[src/rtl/xm_pkg.sv]
// rtl/xm_pkg.sv - shared FSM state and lane-select encodings for the memory interface
package xm_pkg;

    localparam logic [1:0] ST_IDLE  = 2'd0;
    localparam logic [1:0] ST_ISSUE = 2'd1;
    localparam logic [1:0] ST_WAIT  = 2'd2;
    localparam logic [1:0] ST_RESP  = 2'd3;

    localparam logic [1:0] WORD_SEL = 2'b00;
    localparam logic [1:0] LO_SEL   = 2'b01;
    localparam logic [1:0] HI_SEL   = 2'b10;
    localparam logic [1:0] ILL_SEL  = 2'b11;

endpackage

[src/rtl/xm_lane_steer.sv]
// rtl/xm_lane_steer.sv - byte-lane enables, write-data replication and read-data extraction
module xm_lane_steer
    import xm_pkg::*;
#(
    parameter int WORD = 16
) (
    input  logic [1:0]      cmd_sel_i,
    input  logic [WORD-1:0] cmd_wdata_i,
    output logic [1:0]      cmd_be_o,
    output logic [WORD-1:0] cmd_wdata_o,
    input  logic [1:0]      rsp_sel_i,
    input  logic [WORD-1:0] rsp_rdata_i,
    output logic [WORD-1:0] rsp_rdata_o
);

    always_comb begin
        cmd_be_o    = 2'b11;
        cmd_wdata_o = cmd_wdata_i;
        case (cmd_sel_i)
            LO_SEL, HI_SEL: begin
                cmd_be_o          = cmd_sel_i;
                // Byte writes drive the byte on both lanes; the enable picks the target.
                cmd_wdata_o       = '0;
                cmd_wdata_o[15:0] = {cmd_wdata_i[7:0], cmd_wdata_i[7:0]};
            end
            default: ;
        endcase
    end

    always_comb begin
        rsp_rdata_o = rsp_rdata_i;
        case (rsp_sel_i)
            LO_SEL: begin
                rsp_rdata_o      = '0;
                rsp_rdata_o[7:0] = rsp_rdata_i[7:0];
            end
            HI_SEL: begin
                rsp_rdata_o      = '0;
                rsp_rdata_o[7:0] = rsp_rdata_i[15:8];
            end
            default: ;
        endcase
    end

endmodule

[src/rtl/xm_mem_interface.sv]
// rtl/xm_mem_interface.sv - single-outstanding memory bus access FSM with ack timeout
module xm_mem_interface
    import xm_pkg::*;
#(
    parameter int WORD    = 16,
    parameter int TIMEOUT = 15
) (
    input  logic            clk_i,
    input  logic            arst_i,
    input  logic            req_i,
    input  logic            wr_i,
    input  logic [WORD-2:0] addr_i,
    input  logic [1:0]      datSel_i,
    input  logic            badMem_i,
    input  logic [WORD-1:0] wdata_i,
    output logic            bus_req_o,
    output logic            bus_we_o,
    output logic [WORD-2:0] bus_addr_o,
    output logic [1:0]      bus_be_o,
    output logic [WORD-1:0] bus_wdata_o,
    input  logic            bus_ack_i,
    input  logic [WORD-1:0] bus_rdata_i,
    output logic [WORD-1:0] rdata_o,
    output logic            busy_o,
    output logic            done_o,
    output logic            fault_o
);

    localparam logic [3:0] TMO = 4'(TIMEOUT);

    logic [1:0]      state_q, state_d;
    logic [3:0]      cnt_q, cnt_d;
    logic            bus_req_q, bus_req_d;
    logic            we_q, we_d;
    logic [WORD-2:0] addr_q, addr_d;
    logic [1:0]      sel_q, sel_d;
    logic [1:0]      be_q, be_d;
    logic [WORD-1:0] wdata_q, wdata_d;
    logic [WORD-1:0] rdata_q, rdata_d;
    logic            done_q, done_d;
    logic            fault_q, fault_d;

    logic [1:0]      steer_be;
    logic [WORD-1:0] steer_wdata;
    logic [WORD-1:0] steer_rdata;
    logic [3:0]      cnt_inc;
    logic            req_legal;

    // Write-side steering works on the incoming request so the bus fields are captured already formatted.
    xm_lane_steer #(.WORD(WORD)) u_steer (
        .cmd_sel_i   (datSel_i),
        .cmd_wdata_i (wdata_i),
        .cmd_be_o    (steer_be),
        .cmd_wdata_o (steer_wdata),
        .rsp_sel_i   (sel_q),
        .rsp_rdata_i (bus_rdata_i),
        .rsp_rdata_o (steer_rdata)
    );

    assign cnt_inc   = cnt_q + 4'd1;
    assign req_legal = !badMem_i && (datSel_i != ILL_SEL);

    always_comb begin
        state_d   = state_q;
        cnt_d     = cnt_q;
        bus_req_d = bus_req_q;
        we_d      = we_q;
        addr_d    = addr_q;
        sel_d     = sel_q;
        be_d      = be_q;
        wdata_d   = wdata_q;
        rdata_d   = rdata_q;
        done_d    = 1'b0;
        fault_d   = 1'b0;
        case (state_q)
            ST_IDLE: begin
                if (req_i) begin
                    if (req_legal) begin
                        we_d      = wr_i;
                        addr_d    = addr_i;
                        sel_d     = datSel_i;
                        be_d      = steer_be;
                        wdata_d   = steer_wdata;
                        bus_req_d = 1'b1;
                        cnt_d     = 4'd0;
                        state_d   = ST_ISSUE;
                    end else begin
                        fault_d = 1'b1;
                    end
                end
            end
            ST_ISSUE, ST_WAIT: begin
                // Ack is checked first so an ack on the timeout cycle still completes.
                if (bus_ack_i) begin
                    bus_req_d = 1'b0;
                    done_d    = 1'b1;
                    state_d   = ST_RESP;
                    if (!we_q) rdata_d = steer_rdata;
                end else if (cnt_inc == TMO) begin
                    cnt_d     = cnt_inc;
                    bus_req_d = 1'b0;
                    fault_d   = 1'b1;
                    state_d   = ST_IDLE;
                end else begin
                    cnt_d   = cnt_inc;
                    state_d = ST_WAIT;
                end
            end
            ST_RESP: state_d = ST_IDLE;
            default: state_d = ST_IDLE;
        endcase
    end

    always_ff @(posedge clk_i or posedge arst_i) begin
        if (arst_i) begin
            state_q   <= ST_IDLE;
            cnt_q     <= 4'd0;
            bus_req_q <= 1'b0;
            we_q      <= 1'b0;
            addr_q    <= '0;
            sel_q     <= WORD_SEL;
            be_q      <= 2'b00;
            wdata_q   <= '0;
            rdata_q   <= '0;
            done_q    <= 1'b0;
            fault_q   <= 1'b0;
        end else begin
            state_q   <= state_d;
            cnt_q     <= cnt_d;
            bus_req_q <= bus_req_d;
            we_q      <= we_d;
            addr_q    <= addr_d;
            sel_q     <= sel_d;
            be_q      <= be_d;
            wdata_q   <= wdata_d;
            rdata_q   <= rdata_d;
            done_q    <= done_d;
            fault_q   <= fault_d;
        end
    end

    assign bus_req_o   = bus_req_q;
    assign bus_we_o    = we_q;
    assign bus_addr_o  = addr_q;
    assign bus_be_o    = be_q;
    assign bus_wdata_o = wdata_q;
    assign rdata_o     = rdata_q;
    assign busy_o      = (state_q != ST_IDLE);
    assign done_o      = done_q;
    assign fault_o     = fault_q;

endmodule

[config.mk]
export PLATFORM = ihp-sg13g2
export DESIGN_NAME = xm_mem_interface
export DESIGN_NICKNAME = d
export VERILOG_FILES = /design/src/rtl/xm_pkg.sv /design/src/rtl/xm_lane_steer.sv /design/src/rtl/xm_mem_interface.sv
export SDC_FILE = /design/constraint.sdc
export NUM_CORES = 1
export LEC_CHECK = 0
export ABC_AREA = 1
export BUFFER_PORTS_ARGS = -buffer_cell sg13g2_buf_4
export CORE_MARGIN = 20
export CORE_UTILIZATION = 55
export DETAILED_ROUTE_END_ITERATION = 12
export GPL_TIMING_DRIVEN = 0
export MAX_ROUTING_LAYER = Metal4
export PLACE_DENSITY = 0.95
export REMOVE_ABC_BUFFERS = 1
export SLEW_MARGIN = 20
export SYNTH_ARGS = -nofsm -noshare
export SYNTH_HDL_FRONTEND = slang
export SYNTH_HIERARCHICAL = 1
export SYNTH_SLANG_ARGS = --single-unit
[constraint.sdc]
create_clock -name clk_i -period 2.8 [get_ports clk_i]
set_input_delay 0.14 -clock clk_i [delete_from_list [all_inputs] [get_ports clk_i]]
set_output_delay 0.14 -clock clk_i [all_outputs]
set_load 0.02 [all_outputs]
==> run metrics, run 1 <==
max-cap violations=0; initial antenna violation count=0; DRC=0; max-fanout violation count=1; DR iter-0 viols=215; Distinct cells, synth=18; CTS tree=done; vias per inst=5.72; Synth top area share=57.8%; largest net degree at the start of global routing=17; Clock Pin Slew Worst Setup and Hold Paths=0.03 ns; FMAX=670 MHz; Hold WS=0.0136 ns; Taps Inserted=0; Synth-to-Final Area Change=46.9%; I/O pin cnt=109; Rows=24; FF/Latch Area=2990 um^2; WL Metal3=6100 um; VDD IR-drop max=0.00479 V; Max Slew Vio Count=0; fin crit share=53.3%; share of cells above drive strength 1=25.0%; CP startpoint=datSel_i[0]; Die Ht=137 um; YS warnings=4; CP dominant cell by count=buf_1; Period minus WS final=1.49 ns; top cells by area, synth=dfrbpq_1, nand2_1, o21ai_1; final std cells w/o fill=511; Worst Path Arrival=1.68 ns; Antenna Violating Nets Remaining=0; routability cong.=0.746; fill cell count=261; worst r2r src=state_q[0]$_DFFE_PP0P_; post-CTS sizing=0; Worst Path Required=2.99 ns; Cell Area, Synth=5170 um^2; Num CTS Buffers=17; Min-Delay Path Class=in -> reg; Slew @ Worst Pin=0.429 ns; post-route total power=3.85 mW; syn avg cell area=14.9 um^2; # hold bufs at CTS=24; post-CTS setup buffer count=0; WL Metal2=7560 um; Clk Latency, worst-skew pair=0.33 ns; detailed placement HPWL=9520 um; Pleak=154 nW; port bufs=108; Setup WS post-layout=1.31 ns; Syn Inst Count=347; Final Hold Fails=0; critical path startpoint category=primary input; crit-path cells=dlygate4sd3_1, buf_4, nand2_1, nand2_1, nor2_1, buf_1, buf_1, buf_1, buf_1, nand2_1, o21ai_1; number of global-route vias before repair=2967; post-synthesis sequential area ratio=57.8%; Worst Clk Skew=0.00260 ns; Post-synth top flop=dfrbpq_1; Die Wd=137 um; core box area=8750 um^2; ant diodes=0; Synth area leader=dfrbpq_1; CTS root buf=buf_4; Metal4 routed WL=605 um; power per cell area=507 nW/um^2; First-pass DRT Iterations=4; crit end category=flip-flop; CTS Sinks=61; RSZ-0062 raised after global routing=false; Inst Count DP=467; Total Routing Usage GR=14.6%; Clock Path Buffers=2; kind of critical path=in -> reg; crit-path max FO=8; HP Start=bus_ack_i; WL per Instance=27.9 um; global-route wire length before repair=22000 um; #FFs+latches synth=61; final WL=14300 um; remaining global-route overflow=0; DP Worst Slack=1.39 ns; outcome=finished, violations left; total number of vias=2925; Starting Density=59.1%; multi-input combinational cell area=1710 um^2; H-Tree Depth=4; failing checks=fanout limit; Slew headroom=82.9%; Setup Viol. Count Final=0; Worst path max stage delay=0.38 ns; Final nets=565; full die area=18800 um^2; slowest stage cell, crit path=dlygate4sd3_1
==> flip-flops by register name (all words and copies together) (netlist names) <==
signal and flops:
state_q 2, bus_be_o 2, bus_we_o 1, cnt_q 4, done_o 1, rdata_o 16
sel_q 2, bus_addr_o 15, fault_o 1, bus_wdata_o 16, bus_req_o 1
==> synth_stat cells, types with 2 or more instances <==
cell and instances:
buf_2 8, nand2b_1 2, buf_1 10, inv_1 55, buf_4 2, xor2_1 2, xnor2_1 3, nand3_1 18
nor2_1 16, dfrbpq_1 61, o21ai_1 46, nand2_1 118
==> power breakdown <==
part	internal (mW)	total, mW	switching, mW
clock	0.432	0.682	0.249
sequential	1.72	1.89	0.165
combinational	0.573	1.28	0.708
==> cells by family after synthesis <==
logic type      after synthesis  synth area share (%)
flops                        61                  57.8
simple gates                158                  23.2
xor+xnor                      5                  1.40
compound gates               48                  8.49
buf+inv                      75                  9.15
==> layer usage <==
metal   global-route usage, %  vias to the layer above  share of wire, %
Metal1                      -                     1436                 -
Metal2                   28.2                     1383                53
Metal3                   15.2                      106                43
Metal4                  0.269                        0               4.2
Metal5                      -                        -                 0
==> layout make-up <==
cell class	instances	share of cell area (%)
flip-flops and latches	61	39.3
repair buffers	164	28.8
multi-input cells	211	22.5
clock buffers	17	5.16
inverters	55	3.94
clock inverters	3	0.215
==> final timing paths <==
check	cells past startpoint	to	slack (ns)
max	11	bus_addr_o[3]$_DFFE_PP0P_	1.31
min	3	state_q[1]$_DFFE_PP0P_	0.01
max reg2reg	9	bus_addr_o[3]$_DFFE_PP0P_	1.35
min reg2reg	2	rdata_o[7]$_DFFE_PP0P_	0.29
max in group asynchronous	6	bus_addr_o[2]$_DFFE_PP0P_	1.88
min in group asynchronous	3	sel_q[0]$_DFFE_PP0P_	0.16
==> layout by cell type (no fill, tap or decap) <==
cell	count
nand2_1	118
buf_4	109
dfrbpq_1	61
inv_1	58
o21ai_1	46
buf_1	32
dlygate4sd3_1	24
nand3_1	18
nor2_1	16
buf_8	16
xnor2_1	3
xor2_1	2
nand2b_1	2
nor2_2	1
nand2_2	1
a21o_1	1
a21oi_1	1
nor2b_1	1
nand2b_2	1
==> critical path, delay by kind of cell <==
kind                   cells  cell delay [ns]
AO/OA/AOI/OAI              1             0.05
buffers and inverters      6             1.21
AND/OR/NAND/NOR            4             0.28
==> stage by stage <==
step                      setup TNS, ns  utilization, %  instance area, um^2
after global placement           -0.347            75.0                 6570
after detailed placement              0            77.7                 6800
final                                 0            86.8                 7600
after global routing                  0            86.8                 7600
after CTS                             0            86.8                 7600
after floorplan                       0               -                 5000
Note: power is estimated with default switching activity, not from simulation.
==> inputs of run 2 (changes only) <==
- ABC_AREA: 1 -> 0
- CORE_UTILIZATION: 55 -> 50
- PLACE_DENSITY: 0.95 -> 0.92
- clock period: 2.8 -> 1.55 ns (I/O delays scaled with it)
==> run 2 against run 1 <==
Against the previous run:
- the run still ends with fanout limit unresolved
- sequential share of layout area rose by 1.5 points
- worst hold slack worse by 0.0050 ns
- combinational power rose by 87%
- non-clock buffer count shrank 9
- largest cell class unchanged
- clock-buffer cell count unchanged
- clock power rose by 80%
- register-to-register slack got worse by 1.2 ns
- first-iteration DRC count fell by 45%
- largest power group unchanged
==> run metrics, run 2 <==
crit path to=bus_wdata_o[7]$_DFFE_PP0P_; Post-synth top flop=dfrbpq_1; Slew headroom=77.7%; WL Metal3=4700 um; fill cell count=314; kind of critical path=reg -> reg; DRC=0; Worst path max stage delay=0.27 ns; Worst R2R Path Depth=6; failing checks=fanout limit; Clock Path Buffers=2; Synth top area share=61.3%; FF/Latch Area=2990 um^2; Clock Pin Slew Worst Setup and Hold Paths=0.03 ns; commonest cells after routing, fill and taps aside=buf_4, mux2_1, dfrbpq_1, dlygate4sd3_1, buf_1; core box area=9300 um^2; initial antenna violation count=0; Num CTS Buffers=17; I/O pin cnt=109; Metal4 routed WL=221 um; WL per Instance=32.1 um; critical path startpoint category=flip-flop; most common library cells after synthesis=mux2_1, dfrbpq_1, buf_1; Clock Power Share=17.2%; max-cap violations=0; Setup Viol. Count Final=0; slowest stage cell, crit path=buf_1; syn avg cell area=24.4 um^2; largest net degree at the start of global routing=17; RSZ-0062 raised after global routing=false; Worst Path Arrival=1.61 ns; Period minus WS final=1.39 ns; CTS Sinks=61; post-route total power=7.13 mW; Fin Setup TNS=0 ns; remaining global-route overflow=0; ant diodes=0; logic gate share of total power=33.6%; crit-path cells=nor2_1, nand3_1, buf_1, buf_1, buf_1, mux2_1; Min-Delay Path Class=in -> reg; Starting Density=52.4%; Util after Layout=78.7%; Antenna Violating Nets Remaining=0; sw power=1.81 mW; crit-path max FO=8; CP startpoint=state_q[0]$_DFFE_PP0P_; power per cell area=975 nW/um^2; YS warnings=4; Slew @ Worst Pin=0.560 ns; Synth-to-Final Area Change=50.2%; fin crit share=89.9%; RR Endpoint=bus_wdata_o[7]$_DFFE_PP0P_; #FFs+latches synth=61; max-fanout violation count=1; Cell Area, Synth=4870 um^2; full die area=19200 um^2; CTS root buf=buf_4; top cells by area, synth=dfrbpq_1, mux2_1, mux2_2; Final Hold Fails=0; DR iter-0 viols=119; multi-input combinational cell area=1710 um^2; Total Routing Usage GR=11.8%; Clk Latency, worst-skew pair=0.33 ns; CTS tree=done; vias per inst=5.68; H-Tree Depth=4; Taps Inserted=0; number of global-route vias before repair=2233; Pleak=210 nW; global-route wire length before repair=17400 um; final WL=11500 um; First-pass DRT Iterations=4; port bufs=108; Final nets=414; crit end category=flip-flop; Net Sw Frac=25.3%; Synth area leader=dfrbpq_1; detailed placement HPWL=8410 um; Worst Clk Skew=0.00259 ns; Die Ht=139 um; post-synthesis sequential area ratio=61.3%; Max Slew Vio Count=0; routability cong.=0.706; r2r setup slk=0.16 ns; outcome=finished, violations left; WL Metal2=6620 um; Internal Power=5.32 mW; VDD IR-drop max=0.0112 V; Rows=25; FMAX=718 MHz; share of power burned in registers=49.2%; worst r2r src=state_q[0]$_DFFE_PP0P_; count leader, synth=mux2_1; share of cells above drive strength 1=37.5%; CP dominant cell by count=buf_1; leading cell type in the layout, fill and taps excluded=buf_4; Die Wd=139 um; Worst Path Required=1.76 ns; Hold WS=0.00856 ns; Syn Inst Count=200; Distinct cells, synth=24; total number of vias=2046
==> run 2: changes by cell type in the layout (fill, tap and decap cells not counted), moves of 3 or more <==
cell and delta:
buf_1 -15, mux2_1 +62, nor2_1 -12, and2_1 +8, inv_1 -48, dlygate4sd3_1 +4, nand2b_1 +3, nand3_1 -13
mux2_2 +6, nand2_1 -114, o21ai_1 -41
==> run 2: power by group through the flow <==
| stage | combinational (mW) | clock, mW | sequential [mW] |
|---|---|---|---|
| CTS | 2.41 | 1.23 | 3.50 |
| detailed placement | 2.36 | 0 | 3.51 |
| floorplan | 0.909 | 0 | 3.80 |
| global route | 2.56 | 1.31 | 3.57 |
| global placement | 2.33 | 0 | 3.49 |
| finish | 2.40 | 1.23 | 3.51 |
==> run 2: worst max-delay path, delay by kind of cell, from the launching register on <==
kind          cells  cell delay [ns]
mux               1             0.21
simple gates      2             0.13
flops             1             0.23
buf+inv           3             0.69
==> run 2: repair_timing <==
| action | CTS | global route |
|---|---|---|
| resized for setup | 1 | 1 |
| hold buffers | 27 | 1 |
| pin swaps | 0 | 1 |
| setup buffers | 0 | 1 |
| setup endpoints to repair | 5 | 16 |
| endpoints found under the hold margin | 34 | 1 |
==> run 2: final cells by class <==
cell class	count	area share [%]
multi-input combinational	117	23.4
clock buffer	17	5.36
inverter	7	0.521
timing repair buffer	155	29.6
sequential	61	40.8
clock inverter	3	0.223
==> run 2: how the worst min path moves through the flow <==
| stage | startpoint | endpoint | slack (ns) | depth (start not counted) |
|---|---|---|---|---|
| 2_1_floorplan | bus_ack_i | done_o$_DFF_PP0_ | 0.17 | 2 |
| 3_3_place_gp | bus_ack_i | done_o$_DFF_PP0_ | 0.27 | 3 |
| 3_5_place_dp | bus_ack_i | done_o$_DFF_PP0_ | 0.27 | 3 |
| 4_1_cts | req_i | fault_o$_DFF_PP0_ | 0.002 | 5 |
| 5_1_grt | req_i | fault_o$_DFF_PP0_ | 0.007 | 5 |
| 6_report | req_i | fault_o$_DFF_PP0_ | 0.009 | 5 |
==> run 2: stage by stage <==
| step | instances | setup WS (ns) | instance area (um^2) |
|---|---|---|---|
| 4_1_cts | 358 | 0.0343 | 7290 |
| 3_5_place_dp | 311 | -0.00149 | 6440 |
| 3_3_place_gp | 293 | -0.995 | 6310 |
| 6_report | 360 | 0.157 | 7320 |
| 5_1_grt | 360 | 0.0393 | 7320 |
| 2_1_floorplan | 185 | -0.447 | 4740 |
==> run 2: kinds of logic after synthesis <==
| logic type | count (synthesis) | share of synthesized area (%) |
|---|---|---|
| XOR/XNOR | 4 | 1.19 |
| AO/OA/AOI/OAI | 10 | 1.94 |
| buffers and inverters | 22 | 3.46 |
| AND/OR/NAND/NOR | 35 | 6.52 |
| flip-flops | 61 | 61.3 |
| multiplexers | 68 | 25.5 |
==> run 2: layer usage <==
| layer | track usage (%) | vias up | part of all wire [%] |
|---|---|---|---|
| Metal5 | - | - | 0 |
| Metal4 | 0.169 | 0 | 1.9 |
| Metal3 | 12.1 | 43 | 41 |
| Metal2 | 23.1 | 941 | 57 |
| Metal1 | - | 1062 | - |
==> inputs of run 3 (changes only) <==
- CORE_ASPECT_RATIO: default -> 1.5
- CORE_MARGIN: 20 -> 24
==> run 3 against run 2 <==
Against the previous run:
- the run still ends with fanout limit unresolved
- clock skew rose by 0.0018 ns
- via count rose by 0.39%
- highest routed layer unchanged
- register-to-register slack barely moved
- flip-flop and latch count did not move
- combinational power barely moved
- clock power barely moved
==> run metrics, run 3 (synthesis gave the netlist of run 2 again) <==
logic gate share of total power=33.7%; FMAX=713 MHz; leading cell type in the layout, fill and taps excluded=buf_4; Util after Layout=78.0%; Slew @ Worst Pin=0.517 ns; max-fanout violation count=1; Worst Path Arrival=1.61 ns; sw power=1.83 mW; commonest cells after routing, fill and taps aside=buf_4, mux2_1, dfrbpq_1, dlygate4sd3_1, buf_1; Clock Path Buffers=2; Antenna Violating Nets Remaining=0; Total Routing Usage GR=11.1%; global-route wire length before repair=17600 um; max-cap violations=0; Worst Clk Skew=0.00435 ns; Internal Power=5.32 mW; H-Tree Depth=4; share of cells above drive strength 1=37.1%; vias per inst=5.69; final WL=12200 um; RSZ-0062 raised after global routing=false; power per cell area=976 nW/um^2; total number of vias=2054; post-route total power=7.16 mW; Rows=31; Die Ht=169 um; WL Metal2=7400 um; outcome=finished, violations left; First-pass DRT Iterations=4; CTS root buf=buf_4; Final nets=415; DRC=0; Pleak=212 nW; fin crit share=90.5%; full die area=21700 um^2; CTS tree=done; CTS Sinks=61; Min-Delay Path Class=in -> reg; Max Slew Vio Count=0; share of power burned in registers=49.0%; Metal4 routed WL=493 um; largest net degree at the start of global routing=17; critical path startpoint category=flip-flop; Setup Viol. Count Final=0; Slew headroom=79.4%; Final Hold Fails=0; kind of critical path=reg -> reg; Taps Inserted=0; Num CTS Buffers=17; failing checks=fanout limit; initial antenna violation count=0; r2r setup slk=0.15 ns; Clock Pin Slew Worst Setup and Hold Paths=0.03 ns; fill cell count=328; Starting Density=51.9%; crit-path max FO=8; Net Sw Frac=25.6%; post-CTS setup buffer count=0; VDD IR-drop max=0.00535 V; Period minus WS final=1.40 ns; Clock Power Share=17.3%; core box area=9390 um^2; Clk Latency, worst-skew pair=0.33 ns; ant diodes=0; crit end category=flip-flop; Die Wd=129 um; detailed placement HPWL=8970 um; WL per Instance=33.8 um; WL Metal3=4310 um; number of global-route vias before repair=2167; remaining global-route overflow=0; Synth-to-Final Area Change=50.5%; Worst Path Required=1.76 ns; port bufs=108; DR iter-0 viols=113; routability cong.=0.691; I/O pin cnt=109
==> run 3: cell types whose count changed in the layout (fill, tap and decap cells not counted), sizes merged <==
cell / previous run / this run
dlygate4sd3: 28 / 29
==> run 3: worst max-delay path, cell delays in order (launching register included) <==
cell      delay [ns]
dfrbpq_1        0.24
xor2_1          0.22
nand2_2         0.11
nor2_2          0.08
buf_1           0.22
buf_2           0.21
mux2_2          0.20
==> run 3: power by group through the flow <==
stage,Clock (mW),Sequential [mW],Combinational (mW)
6_report,1.24,3.50,2.41
5_1_grt,1.32,3.58,2.57
4_1_cts,1.24,3.50,2.43
3_5_place_dp,0,3.51,2.38
3_3_place_gp,0,3.49,2.35
2_1_floorplan,0,3.80,0.909
==> run 3: timing repair <==
| action | 4_1_cts | 5_1_grt |
|---|---|---|
| hold buffers | 29 | 0 |
| endpoints found under the hold margin | 33 | 0 |
| gates resized for setup | 0 | 1 |
| endpoints found under the setup margin | 0 | 8 |
==> run 3: worst paths after layout <==
kind                            depth (start not counted)                     endpoint              startpoint
worst max-delay path                                    6       rdata_o[9]$_DFFE_PP0P_  state_q[0]$_DFFE_PP0P_
worst min-delay path                                    3      rdata_o[15]$_DFFE_PP0P_         bus_rdata_i[15]
worst max register to register                          6       rdata_o[9]$_DFFE_PP0P_  state_q[0]$_DFFE_PP0P_
worst min register to register                          2        bus_req_o$_DFFE_PP0P_   bus_req_o$_DFFE_PP0P_
max in group asynchronous                               5  bus_wdata_o[15]$_DFFE_PP0P_                  arst_i
min in group asynchronous                               4    bus_addr_o[3]$_DFFE_PP0P_                  arst_i
==> run 3: through the flow <==
| stage | instances | setup slack, ns | hold WS [ns] | cell area, um^2 | setup TNS (ns) |
|---|---|---|---|---|---|
| finish | 361 | 0.148 | 0.0197 | 7330 | 0 |
| CTS | 361 | 0.0521 | 0.0142 | 7330 | 0 |
| global route | 361 | 0.00949 | 0.00211 | 7330 | 0 |
| global placement | 293 | -0.970 | 0.262 | 6310 | -52.01 |
| floorplan | 185 | -0.447 | 0.168 | 4740 | -18.22 |
| detailed placement | 312 | 0.0503 | 0.261 | 6450 | 0 |
==> run 3: layer usage <==
layer / global-route usage [%] / part of all wire, % / up-vias
Metal1: - / - / 1063
Metal2: 23.1 / 61 / 940
Metal3: 9.95 / 35 / 51
Metal4: 0.487 / 4.0 / 0
Metal5: - / 0 / -
==> run 3: final cells by class <==
type                       instances  area (um^2)  area share, %
clock inverter                     3         16.3          0.223
clock buffer                      17          392           5.35
sequential                        61         2990           40.8
multi-input combinational        117         1710           23.4
inverter                           7         38.1          0.520
timing repair buffer             156         2180           29.8
